File: src/rtl/demux_ctrl.sv
// Two-lane byte demultiplexer with strict lane alternation, backpressure and a saturating stall counter.
// Optional macro DEMUX_SKIP_FULL_EN lets a byte bypass a full target lane into the free one.
module demux_ctrl (
    input  logic       clk,
    input  logic       reset_L,
    input  logic [7:0] data_in,
    input  logic       valid_in,
    output logic       ready_in,
    input  logic       full0,
    input  logic       full1,
    output logic [7:0] data_out0,
    output logic [7:0] data_out1,
    output logic       valid_out0,
    output logic       valid_out1,
    output logic       sel,
    output logic [7:0] stall_cnt
);

    typedef enum logic [1:0] {
        INIT  = 2'd0,
        RUN   = 2'd1,
        STALL = 2'd2
    } state_t;

    state_t state_q;
    state_t state_d;
    logic   full_sel;
    logic   target;
    logic   accept;
    logic   stall;

    // NOTE: every signal written here gets a default first so no latch is inferred.
    always_comb begin
        full_sel = sel ? full1 : full0;
`ifdef DEMUX_SKIP_FULL_EN
        ready_in = (state_q != INIT) && !(full0 && full1);
        target   = full_sel ? ~sel : sel;
`else
        ready_in = (state_q != INIT) && !full_sel;
        target   = sel;
`endif
        accept   = valid_in && ready_in;
        // A byte held through INIT is refused, so it counts as a stalled cycle too.
        stall    = valid_in && !ready_in;

        state_d  = RUN;
        if (state_q != INIT && stall) begin
            state_d = STALL;
        end
    end

    always_ff @(posedge clk or negedge reset_L) begin
        if (!reset_L) begin
            state_q <= INIT;
        end else begin
            // NOTE: sequential state uses non-blocking assignments so all flops update together.
            state_q <= state_d;
        end
    end

    // NOTE: lane data registers are reset explicitly because their reset value is observable.
    always_ff @(posedge clk or negedge reset_L) begin
        if (!reset_L) begin
            data_out0  <= 8'h00;
            data_out1  <= 8'h00;
            valid_out0 <= 1'b0;
            valid_out1 <= 1'b0;
            sel        <= 1'b0;
            stall_cnt  <= 8'h00;
        end else begin
            valid_out0 <= accept && (target == 1'b0);
            valid_out1 <= accept && (target == 1'b1);
            if (accept && target == 1'b0) begin
                data_out0 <= data_in;
            end
            if (accept && target == 1'b1) begin
                data_out1 <= data_in;
            end
            if (accept) begin
                sel <= ~target;
            end
            if (stall && stall_cnt != 8'hFF) begin
                stall_cnt <= stall_cnt + 8'd1;
            end
        end
    end

endmodule

File: config.mk
export PLATFORM = asap7
export DESIGN_NAME = demux_ctrl
export DESIGN_NICKNAME = d
export VERILOG_FILES = /design/src/rtl/demux_ctrl.sv
export SDC_FILE = /design/constraint.sdc
export NUM_CORES = 1
export LEC_CHECK = 0
export BUFFER_PORTS_ARGS = -buffer_cell BUFx2_ASAP7_75t_R
export CORE_ASPECT_RATIO = 1.75
export CORE_UTILIZATION = 53
export CORNER = WC
export DETAILED_ROUTE_END_ITERATION = 7
export GPL_ROUTABILITY_DRIVEN = 0
export PLACE_DENSITY = 0.92
export SLEW_MARGIN = 20
export SYNTH_ARGS = -nofsm -noshare
export SYNTH_HDL_FRONTEND = slang
export SYNTH_SLANG_ARGS = --single-unit
File: constraint.sdc
# times in ps, capacitances in fF
create_clock -name clk -period 470 [get_ports clk]
set_input_delay 0 -clock clk [delete_from_list [all_inputs] [get_ports clk]]
set_output_delay 0 -clock clk [all_outputs]
set_load 5 [all_outputs]
# Word-level counts from Yosys, hierarchy flattened

Cells that the tools add are included.

Output and inout port bits: 28
Register bits after elaboration: 29
Input bits: 13

Muxes and demuxes: 2
Equality and inequality tests: 1
Bitwise operators: 1
Reduce and logical (&&, ||, !) cells: 10
$add $sub $neg: 1

Operators with widths:

| operator                                                      | count |
|---|---|
| 8-bit by 1-bit adder with 8-bit output, second input constant | 1 |
| 8-bit inequality test, second input constant                  | 1 |
| 1-bit logical AND                                             | 7 |
| 1-bit logical NOT                                             | 2 |
| 2-bit two-way mux                                             | 1 |
| 2-bit nonzero test                                            | 1 |
| 1-bit two-way mux                                             | 1 |
| 1-bit NOT                                                     | 1 |

# Depth between registers and ports, before layout

Gate-level depths: netlist (run 1).

Depth after elaboration: 7
Gate-level depth with buffers: 6
Depth with buffers taken out: 5

# Least setup slack after synthesis (run 1)

Ideal clock, no wire load.

Kind: reg2reg
Start: register sel
End: register stall_cnt[7]
Period minus slack after synthesis: 388.4 ps
Buffers on the path: 1
Stages on the path, launching flop included: 7
Arrival: 348.6 ps
Setup slack: 81.6 ps
Cell sequence: DFFASRHQNx1 -> INVx4 -> AO221x1 -> BUFx6f -> INVx8 -> OR5x1 -> OAI21x1

Longest elaborated chain between the ends: 6

Ends and longest elaborated chain:

| item                     | RTL line | text |
|---|---|---|
| start: declaration       | 15       | `output logic sel,` |
| start signal: assignment | 80       | `sel <= ~target;` |
| 1-bit two-way mux        | 34       | `full_sel = sel ? full1 : full0;` |
| 1-bit logical NOT        | 39       | `ready_in = (state_q != INIT) && !full_sel;` |
| 1-bit logical AND        | 39       |  |
| net ready_in             | 8        | `output logic ready_in,` |
| 1-bit logical NOT        | 44       | `stall = valid_in && !ready_in;` |
| 1-bit logical AND        | 44       |  |
| 1-bit logical AND        | 82       | `if (stall && stall_cnt != 8'hFF) begin` |
| end signal: assignment   | 83       | `stall_cnt <= stall_cnt + 8'd1;` |
| end: declaration         | 16       | `output logic [7:0] stall_cnt` |

The timed path passes the listed nets, and every way through them passes these cells.
A chain may end at the register's enable or synchronous reset.

# Worst setup path in the final report (run 1)

Start: register sel
End: output ready_in

Longest elaborated chain between the ends: 3

Ends and longest elaborated chain:

| item              | RTL line |
|---|---|
| 1-bit two-way mux | 34 |
| 1-bit logical NOT | 39 |
| 1-bit logical AND | 39 |
| end: declaration  | 8 |

No other way between the ends.

==> results of run 1 <==
==> state kept, by name, summed over array words and instances (netlist names) <==
signal / cells
valid_out1: 1
sel: 1
data_out1: 8
data_out0: 8
valid_out0: 1
state_q: 2
stall_cnt: 8
==> logic make-up (layout without fill, tap and decap cells) <==
family / count (synthesis) / after routing / synth area share [%]
simple gates: 39 / 39 / 19.4
buf+inv: 35 / 103 / 9.89
flops: 29 / 29 / 56.1
compound gates: 21 / 21 / 10.3
xor+xnor: 5 / 5 / 4.09
other cells: 1 / 29 / 0.223
==> layout make-up <==
class / count / area [um^2] / share of cell area (%)
Tie cell: 29 / 1.27 / 4.58
Timing Repair Buffer: 63 / 4.59 / 16.6
Clock buffer: 8 / 0.919 / 3.31
Tap cell: 58 / 1.69 / 6.10
Sequential cell: 29 / 11.0 / 39.7
Inverter: 32 / 1.62 / 5.84
Multi-Input combinational cell: 65 / 6.63 / 23.9
==> routing by layer <==
layer | GRT usage (%) | vias up
M3 | 17.4 | 98
M7 | 0 | -
M1 | - | 569
M5 | 3.81 | 0
M4 | 3.37 | 23
M2 | 13.7 | 760
M6 | 0 | 0
==> through the flow <==
step                      power, mW  setup WS [ps]  hold WS [ps]  utilization [%]  instances
after floorplan               0.190           81.6         -28.2                -        158
after global placement        0.216           74.8          38.1             70.7        253
after detailed placement      0.218           66.7          38.6             70.7        253
after CTS                     0.265           58.3          3.33             77.8        283
after global routing          0.273           44.5          1.33             78.0        284
final                         0.265           57.2          5.14             78.0        284
==> cells in the mapped netlist, types with 3 or more instances <==
cell                      n
DFFASRHQNx1_ASAP7_75t_R  29
INVx1_ASAP7_75t_R        27
AND2x2_ASAP7_75t_R       17
AO21x1_ASAP7_75t_R       14
XNOR2x2_ASAP7_75t_R       5
OR2x2_ASAP7_75t_R         4
AND4x2_ASAP7_75t_R        3
OA21x2_ASAP7_75t_R        3
OR4x1_ASAP7_75t_R         3
OR4x2_ASAP7_75t_R         3
==> worst min path at each step <==
stage,start,to,slack (ps),depth (start not counted)
global route,data_in[5],data_out1[5],1,4
finish,data_in[5],data_out1[5],5,4
CTS,data_in[1],data_out0[1],3,4
floorplan,reset_L,data_out0[0],-28,0
global placement,data_in[1],data_out0[1],38,2
detailed placement,data_in[1],data_out0[1],39,2
==> worst register-to-register path: cells and delay by family, from the launching register on <==
kind                   cells  stage delay [ps]
AO/OA/AOI/OAI              2              119
AND/OR/NAND/NOR            1               86
flip-flops                 1              127
buffers and inverters      2               48
==> timing repair <==
item / 4_1_cts / 5_1_grt
endpoints found under the setup margin: 0 / 0
hold endpoints to repair: 54 / 1
hold buffers: 22 / 1
==> power breakdown <==
part	switching [mW]	internal, mW	leakage (nW)
Combinational	0.0752	0.0547	185
Clock	0.0187	0.0265	15.6
Sequential	0.00734	0.0820	73.6
Total	0.101	0.163	275
==> flow_summary.json, run 1 <==
{
  "endpoint": "ready_in",
  "final_layout_size_suffix_gt1_share_pct": 49.1,
  "port_buffers": 40,
  "global_route.overflow_total": 0,
  "timing_hold_violations_final": 0,
  "cts_buffers": 5,
  "cts_num_sinks": 29,
  "finalSetupViolCount": 0,
  "drt.antenna.violating_nets": 0,
  "postPlaceCellArea_um2": 25.1,
  "fp.coreArea_um2": 35.5,
  "synth.ff_latch_count": 29,
  "run_status": "finished clean",
  "wl_m3_um": 221,
  "dp.final_hpwl_um": 282,
  "rr_endpoint": "stall_cnt[7]",
  "power-per-cell-area_mw_per_mm2": 9550,
  "reg2reg_setup_slack_ps": 57,
  "m2_length_um": 114,
  "arrival_ps": 413,
  "highest_signal_layer_in_the_routed_design": "M5",
  "cts_tree": "built",
  "timing.critical_path.from": "sel",
  "start_util_pct": 55.2,
  "crit_cells": 4,
  "height_of_the_die_um": 10.0,
  "mapped_cell_area_um2": 19.6,
  "clk_path_buf_depth": 2,
  "synth_area_leaders": "DFFASRHQNx1_ASAP7_75t_R 56%, AND2x2_ASAP7_75t_R 7.6%, AO21x1_ASAP7_75t_R 6.2%, INVx1_ASAP7_75t_R 6.0%, XNOR2x2_ASAP7_75t_R 4.1%",
  "drv_slew": 0,
  "worst_path_max_delay_cell": "DFFASRHQNx1_ASAP7_75t_R",
  "ir_worst_vdd_uv": 3690,
  "globalRouteTotalUtil_pct": 7.91,
  "dr_wl_m4_um": 44,
  "drt-pass1-iter-count": 4,
  "fp.dieArea_um2": 66.3,
  "max_clock_freq_mhz": 2420,
  "worst_clock_skew_ps": 7.25,
  "worst_setup_path_start_kind": "flip-flop",
  "worst_slew_margin_relative_to_its_limit_pct": 43.0,
  "min_period_ps": 413,
  "n_fill_cell": 170,
  "rr_startpoint": "sel",
  "unrepaired_setup_endpoints_after_global_routing": "false",
  "layout.cells.most_common_list": "68 x BUFx2_ASAP7_75t_R, 29 x DFFASRHQNx1_ASAP7_75t_R, 29 x TIEHIx1_ASAP7_75t_R",
  "critical_path.endpoint_type": "primary output",
  "hold_class": "primary input to flip-flop",
  "postCtsSetupBuffers": 0,
  "dr_total_vias": 1450,
  "worstPathBufferInverterCount": 2,
  "synth-async-reset-ratio_pct": 100,
  "nets": 238,
  "final_worst_path_period_share_pct": 87.8,
  "setup.worst_path.class": "flip-flop to primary output",
  "grt_max_degree": 30,
  "die_width_um": 6.60,
  "final_design_area_no_fill_um2": 27.7,
  "drc_violation_count_after_routing": 0,
  "number_of_cells_traversed_by_the_worst_register_to_register_path": 5,
  "yosysUniqueCellTypes": 26,
  "ctsRootBufferMaster": "BUFx2_ASAP7_75t_R",
  "layout_commonest_cell": "BUFx2_ASAP7_75t_R",
  "ctsHtreeMaxLevel": 2,
  "routedWlPerCell_um": 1.42,
  "synth_top_area_share_pct": 56.1,
  "cellLeakagePower_nw": 275,
  "yosysWarningCount": 1,
  "worst_path_largest_cell_delay_ps": 127,
  "critPathMaxFanout": 7,
  "grt_first_pass_wirelength_um": 648,
  "setup_total_negative_slack_ps": 0,
  "cts.reportedPaths.clkPinSlew_ps": 43,
  "rows": 29,
  "path_delay_family": "flip-flops",
  "vias_per_cell": 5.11,
  "antenna_cells_inserted": 0,
  "clk-insertion-delay-late_ps": 74,
  "synthesis.area_per_instance_um2": 0.151,
  "cts_resized": 0,
  "number_of_global_route_vias_before_repair": 1477,
  "dr.first_iter.drc_count": 20,
  "postRouteWirelength_um": 402,
  "postSynthCellCount": 130,
  "cp_cell_sequence": "AND2x2, AO221x1, INVx8, BUFx2",
  "maxCapViolCount": 0,
  "synth.largest_area_cell": "DFFASRHQNx1_ASAP7_75t_R",
  "timing_worst_slew_pin_value_ps": 182,
  "num_io_pins": 41,
  "synth_seq_area_share_pct": 56.1,
  "cp.required_ps": 470,
  "most_used_dff_post_synth": "DFFASRHQNx1_ASAP7_75t_R",
  "syn2layout_area_growth_pct": 41.3
}
No activity file was read; power rests on OpenSTA's default activity.
==> run 2, diff against run 1 <==
Settings changed: ABC_AREA from default to 1, CORE_UTILIZATION 53 to 55.
==> flow_summary.json, run 2 <==
{
  "die_width_um": 7.11,
  "antenna_cells_inserted": 0,
  "path_delay_family": "buffers and inverters",
  "timing_hold_violations_final": 0,
  "synth.ff_latch_count": 29,
  "start_util_pct": 57.3,
  "final_layout_size_suffix_gt1_share_pct": 43.4,
  "hold_class": "primary input to flip-flop",
  "final_design_area_no_fill_um2": 32.6,
  "mapped_cell_area_um2": 25.1,
  "worst_clock_skew_ps": 6.71,
  "dr.first_iter.drc_count": 36,
  "most_common_cell_type_on_the_critical_path": "BUFx2_ASAP7_75t_R",
  "worst_slew_margin_relative_to_its_limit_pct": 38.5,
  "drt-pass1-iter-count": 3,
  "postPlaceCellArea_um2": 30.5,
  "placed_cells": 288,
  "multiInputGateArea_um2": 11.7,
  "maxCapViolCount": 0,
  "clk-insertion-delay-late_ps": 73,
  "num_io_pins": 41,
  "postSynthCellCount": 159,
  "crit_cells": 3,
  "nets": 264,
  "drv_slew": 0,
  "layout_commonest_cell": "BUFx2_ASAP7_75t_R",
  "fp.coreArea_um2": 43.9,
  "clk_path_buf_depth": 2,
  "number_of_global_route_vias_before_repair": 1675,
  "yosysWarningCount": 1,
  "grt_first_pass_wirelength_um": 709,
  "max_clock_freq_mhz": 2500,
  "cp.required_ps": 470,
  "timing.hold.worst_path_depth": 5,
  "ir_worst_vdd_uv": 4740,
  "height_of_the_die_um": 10.9,
  "biggestRegsByFlops": "data_out0 (8), data_out1 (8), stall_cnt (8)",
  "final-seq-area_um2": 11.0,
  "worst_setup_path_start_kind": "flip-flop",
  "grt_max_degree": 30,
  "rr_endpoint": "stall_cnt[0]",
  "reg2reg_setup_slack_ps": 84,
  "timing_worst_slew_pin_value_ps": 197,
  "setup.worst_path.class": "flip-flop to primary output",
  "cp_cell_sequence": "INVx2, BUFx2, BUFx2",
  "synth-async-reset-ratio_pct": 100,
  "globalRouteTotalUtil_pct": 7.15,
  "postRouteWirelength_um": 406,
  "yosysMostFrequentCell": "DFFASRHQNx1_ASAP7_75t_R",
  "postCtsSetupBuffers": 0,
  "synth_top_area_share_pct": 43.8,
  "ctsRootBufferMaster": "BUFx2_ASAP7_75t_R",
  "drc_violation_count_after_routing": 0,
  "final_worst_path_period_share_pct": 85.3,
  "cts.reportedPaths.clkPinSlew_ps": 42,
  "rows": 32,
  "dr_total_vias": 1646,
  "synth_top_cells_by_count": "29 x DFFASRHQNx1_ASAP7_75t_R, 23 x OAI21x1_ASAP7_75t_R, 20 x INVx1_ASAP7_75t_R",
  "rr_startpoint": "stall_cnt[0]",
  "ctsHtreeMaxLevel": 2,
  "most_used_dff_post_synth": "DFFASRHQNx1_ASAP7_75t_R",
  "hold_end": "data_out0[7]",
  "routedWlPerCell_um": 1.29,
  "syn2layout_area_growth_pct": 29.6,
  "global_route.overflow_total": 0,
  "drt.antenna.violating_nets": 0,
  "cellLeakagePower_nw": 273,
  "final_core_util_pct": 74.2,
  "run_status": "finished clean",
  "cts_tree": "built",
  "preCtsSetupSlack_ps": 84.2,
  "layout_setup_ws_ps": 69.3,
  "synth.largest_area_cell": "DFFASRHQNx1_ASAP7_75t_R",
  "dp.final_hpwl_um": 314,
  "port_buffers": 40,
  "worstHoldStart": "data_in[7]",
  "worst_path_max_delay_cell": "DFFASRHQNx1_ASAP7_75t_R",
  "yosysUniqueCellTypes": 20,
  "layout.cells.most_common_list": "69 x BUFx2_ASAP7_75t_R, 29 x DFFASRHQNx1_ASAP7_75t_R, 29 x TIEHIx1_ASAP7_75t_R",
  "worst_path_largest_cell_delay_ps": 122,
  "arrival_ps": 401,
  "synth_seq_area_share_pct": 43.8,
  "setup_total_negative_slack_ps": 0,
  "n_fill_cell": 229,
  "critPathMaxFanout": 19,
  "min_period_ps": 401,
  "power-per-cell-area_mw_per_mm2": 10900,
  "synthesis.area_per_instance_um2": 0.158,
  "fp.dieArea_um2": 77.8,
  "cts_buffers": 5,
  "number_of_cells_traversed_by_the_worst_register_to_register_path": 5,
  "final_cell_count_no_fill": 315,
  "synth_area_leaders": "DFFASRHQNx1_ASAP7_75t_R 44%, NAND3x1_ASAP7_75t_R 11%, OAI21x1_ASAP7_75t_R 11%, NAND2x2_ASAP7_75t_R 7.0%, XOR2x2_ASAP7_75t_R 4.5%",
  "unrepaired_setup_endpoints_after_global_routing": "false",
  "finalSetupViolCount": 0,
  "vias_per_cell": 5.23,
  "cts_num_sinks": 29,
  "critical_path.endpoint_type": "primary output",
  "worstPathBufferInverterCount": 3
}
## run 2: what timing repair did
action / 4_1_cts / 5_1_grt
hold buffers: 20 / 0
hold endpoints to repair: 48 / 0
gates resized for setup: 0 / 0
## run 2: stage by stage
| step | power, mW | hold WS (ps) |
|---|---|---|
| 6_report | 0.356 | 15.7 |
| 5_1_grt | 0.369 | 13.6 |
| 4_1_cts | 0.358 | 14.0 |
| 3_5_place_dp | 0.323 | 44.1 |
| 3_3_place_gp | 0.320 | 43.3 |
| 2_1_floorplan | 0.290 | -28.2 |
## run 2: logic make-up (layout without fill, tap and decap cells)
family	after synthesis	count (layout)	share of synthesized area [%]
compound gates	27	27	12.4
xor+xnor	8	8	5.11
buf+inv	37	101	9.46
flops	29	29	43.8
other cells	1	29	0.174
simple gates	57	57	29.1
## run 2: final cells by class
class / instances / area share (%)
clock buffer: 7 / 1.88
multi-input combinational: 92 / 36.0
tie: 29 / 3.90
sequential: 29 / 33.8
timing repair buffer: 63 / 14.1
inverter: 31 / 4.66
tap: 64 / 5.73
## run 2: worst max-delay path by stage
stage                     slack, ps         start            to
after floorplan                  79           sel  data_out0[0]
after global placement           86  stall_cnt[0]  stall_cnt[0]
after detailed placement         84  stall_cnt[0]  stall_cnt[0]
after CTS                        68           sel           sel
after global routing             52           sel           sel
final                            69           sel           sel
## run 2: per-layer routing
metal / GRT usage, % / vias up / routed length, um
M4: 2.76 / 33 / 31
M6: 0 / 0 / 0
M1: - / 636 / -
M2: 11.8 / 900 / 111
M5: 3.71 / 0 / 24
M7: 0 / - / 0
M3: 16.2 / 77 / 238
## run 2: power breakdown
part           total, mW  leakage (nW)  switching, mW  internal, mW
clock             0.0336          8.96         0.0180        0.0156
combinational      0.217           197          0.142        0.0739
sequential         0.106          67.6         0.0152        0.0907
## run 2: tightest hold or removal path, stage by stage
cell	delay, ps
BUFx2_ASAP7_75t_R	23
BUFx2_ASAP7_75t_R	27
BUFx2_ASAP7_75t_R	31
NAND3x1_ASAP7_75t_R	24
NAND2x1_ASAP7_75t_R	14
==> run 3, diff against run 2 <==
Settings changed: ABC_AREA 1 to default, CORE_UTILIZATION 55 to 57, PLACE_DENSITY 0.92 to 0.95.
Clock period 470 ps to 500 ps, I/O delays scaled along.
==> flow_summary.json, run 3 (same netlist as run 1, synthesis figures left out) <==
{
  "hold_class": "primary input to flip-flop",
  "rr_startpoint": "sel",
  "drc_violation_count_after_routing": 0,
  "drt.antenna.violating_nets": 0,
  "min_period_ps": 418,
  "port_buffers": 40,
  "maxCapViolCount": 0,
  "clk-insertion-delay-late_ps": 74,
  "layout.cells.most_common_list": "69 x BUFx2_ASAP7_75t_R, 29 x DFFASRHQNx1_ASAP7_75t_R, 29 x TIEHIx1_ASAP7_75t_R",
  "rr_endpoint": "stall_cnt[7]",
  "cp.required_ps": 541,
  "cts.reportedPaths.clkPinSlew_ps": 46,
  "dr_total_vias": 1514,
  "ctsHtreeMaxLevel": 2,
  "worst_path_max_delay_cell": "DFFASRHQNx1_ASAP7_75t_R",
  "drv_slew": 0,
  "worstHoldStart": "data_in[5]",
  "cts_num_sinks": 29,
  "postPlaceCellArea_um2": 25.1,
  "critPathMaxFanout": 7,
  "height_of_the_die_um": 9.76,
  "dp.final_hpwl_um": 308,
  "final_worst_path_period_share_pct": 83.7,
  "clk_path_buf_depth": 2,
  "unrepaired_setup_endpoints_after_global_routing": "false",
  "arrival_ps": 459,
  "finalSetupViolCount": 0,
  "cellLeakagePower_nw": 273,
  "reg2reg_setup_slack_ps": 82,
  "cp_cell_sequence": "INVx4, AO221x1, INVx8, OR5x1, OAI21x1",
  "cts_buffers": 5,
  "n_fill_cell": 135,
  "hold_end": "data_out0[5]",
  "global_route.overflow_total": 0,
  "routedWlPerCell_um": 1.48,
  "ir_worst_vdd_uv": 3160,
  "worst_slew_margin_relative_to_its_limit_pct": 39.9,
  "worst_setup_path_start_kind": "flip-flop",
  "final_design_area_no_fill_um2": 27.6,
  "grt_max_degree": 30,
  "postRouteWirelength_um": 417,
  "critical_path.endpoint_type": "flip-flop",
  "num_io_pins": 41,
  "layout_commonest_cell": "BUFx2_ASAP7_75t_R",
  "timing.hold.worst_path_depth": 4,
  "syn2layout_area_growth_pct": 40.7,
  "dr.first_iter.drc_count": 21,
  "max_clock_freq_mhz": 2390,
  "setup_total_negative_slack_ps": 0,
  "ctsRootBufferMaster": "BUFx2_ASAP7_75t_R",
  "rows": 28,
  "timing_hold_violations_final": 0,
  "nets": 238,
  "vias_per_cell": 5.37,
  "number_of_cells_traversed_by_the_worst_register_to_register_path": 5,
  "cts_resized": 0,
  "biggestRegsByFlops": "data_out0 (8), data_out1 (8), stall_cnt (8)",
  "report.power.total_mw": 0.247,
  "cts_hold_buffers": 22,
  "final_layout_size_suffix_gt1_share_pct": 49.1,
  "worstPathBufferInverterCount": 2,
  "path_delay_family": "flip-flops",
  "antenna_cells_inserted": 0,
  "worst_clock_skew_ps": 6.72,
  "setup.worst_path.class": "flip-flop to flip-flop",
  "die_width_um": 6.43,
  "run_status": "finished clean",
  "grt_first_pass_wirelength_um": 666,
  "fp.dieArea_um2": 62.8,
  "postCtsSetupBuffers": 0,
  "cts_tree": "built",
  "start_util_pct": 59.3,
  "drt-pass1-iter-count": 2,
  "number_of_global_route_vias_before_repair": 1517,
  "globalRouteTotalUtil_pct": 8.26,
  "timing_worst_slew_pin_value_ps": 192,
  "worst_path_largest_cell_delay_ps": 128,
  "power-per-cell-area_mw_per_mm2": 8960,
  "fp.coreArea_um2": 33.1
}
==> run 3: cell types whose count changed in the layout (fill, tap and decap cells not counted), moves of 4 or more <==
cell | previous run | this run
XOR2x2_ASAP7_75t_R | 7 | 0
XNOR2x2_ASAP7_75t_R | 1 | 5
INVx2_ASAP7_75t_R | 11 | 1
OAI21x1_ASAP7_75t_R | 23 | 1
NAND3x1_ASAP7_75t_R | 17 | 0
NOR2x1_ASAP7_75t_R | 9 | 2
NAND2x2_ASAP7_75t_R | 12 | 0
OR2x2_ASAP7_75t_R | 0 | 4
NAND2x1_ASAP7_75t_R | 11 | 0
AND2x2_ASAP7_75t_R | 4 | 17
AO21x1_ASAP7_75t_R | 1 | 14
INVx1_ASAP7_75t_R | 20 | 27
==> run 3: worst register-to-register path, stage by stage (launching register included) <==
cell                     delay [ps]
DFFASRHQNx1_ASAP7_75t_R         128
INVx4_ASAP7_75t_R                22
AO221x1_ASAP7_75t_R              96
INVx8_ASAP7_75t_R                28
OR5x1_ASAP7_75t_R                87
OAI21x1_ASAP7_75t_R              25
==> run 3: through the flow <==
stage | cells | worst slack [ps] | utilization (%) | hold slack, ps
floorplan | 158 | 112 | - | -28.2
global placement | 251 | 105 | 75.8 | 38.3
detailed placement | 251 | 90.0 | 75.8 | 38.6
CTS | 281 | 83.7 | 83.2 | 1.61
global route | 282 | 69.0 | 83.4 | -0.770
finish | 282 | 81.6 | 83.4 | 1.96
==> run 3: worst max path at each step <==
stage	slack, ps	depth (start not counted)	endpoint	from
floorplan	112	6	stall_cnt[7]	sel
global placement	105	5	stall_cnt[7]	sel
detailed placement	90	5	stall_cnt[7]	sel
CTS	84	5	stall_cnt[7]	sel
global route	69	4	ready_in	sel
finish	82	5	stall_cnt[7]	sel
==> run 3: power by group <==
group          switching [mW]  internal [mW]  total, mW  leakage (nW)
logic                  0.0709         0.0515      0.123           185
registers             0.00706         0.0771     0.0842          73.6
clock network          0.0179         0.0225     0.0404          14.1
total                  0.0959          0.151      0.247           273
==> run 3: per-layer routing <==
metal	routed length, um	global-route usage (%)	vias to the layer above
M6	0	0	0
M7	0	0	-
M5	18	3.63	0
M1	-	-	569
M4	48	3.22	24
M2	124	14.9	790
M3	227	18.2	131
==> run 3: area by class of cell <==
cell class	instances	area (um^2)	area share [%]
sequential	29	11.0	39.9
inverter	32	1.62	5.87
clock buffer	8	0.846	3.07
timing repair buffer	63	4.59	16.6
tie	29	1.27	4.60
multi-input combinational	65	6.63	24.0
tap	56	1.63	5.92
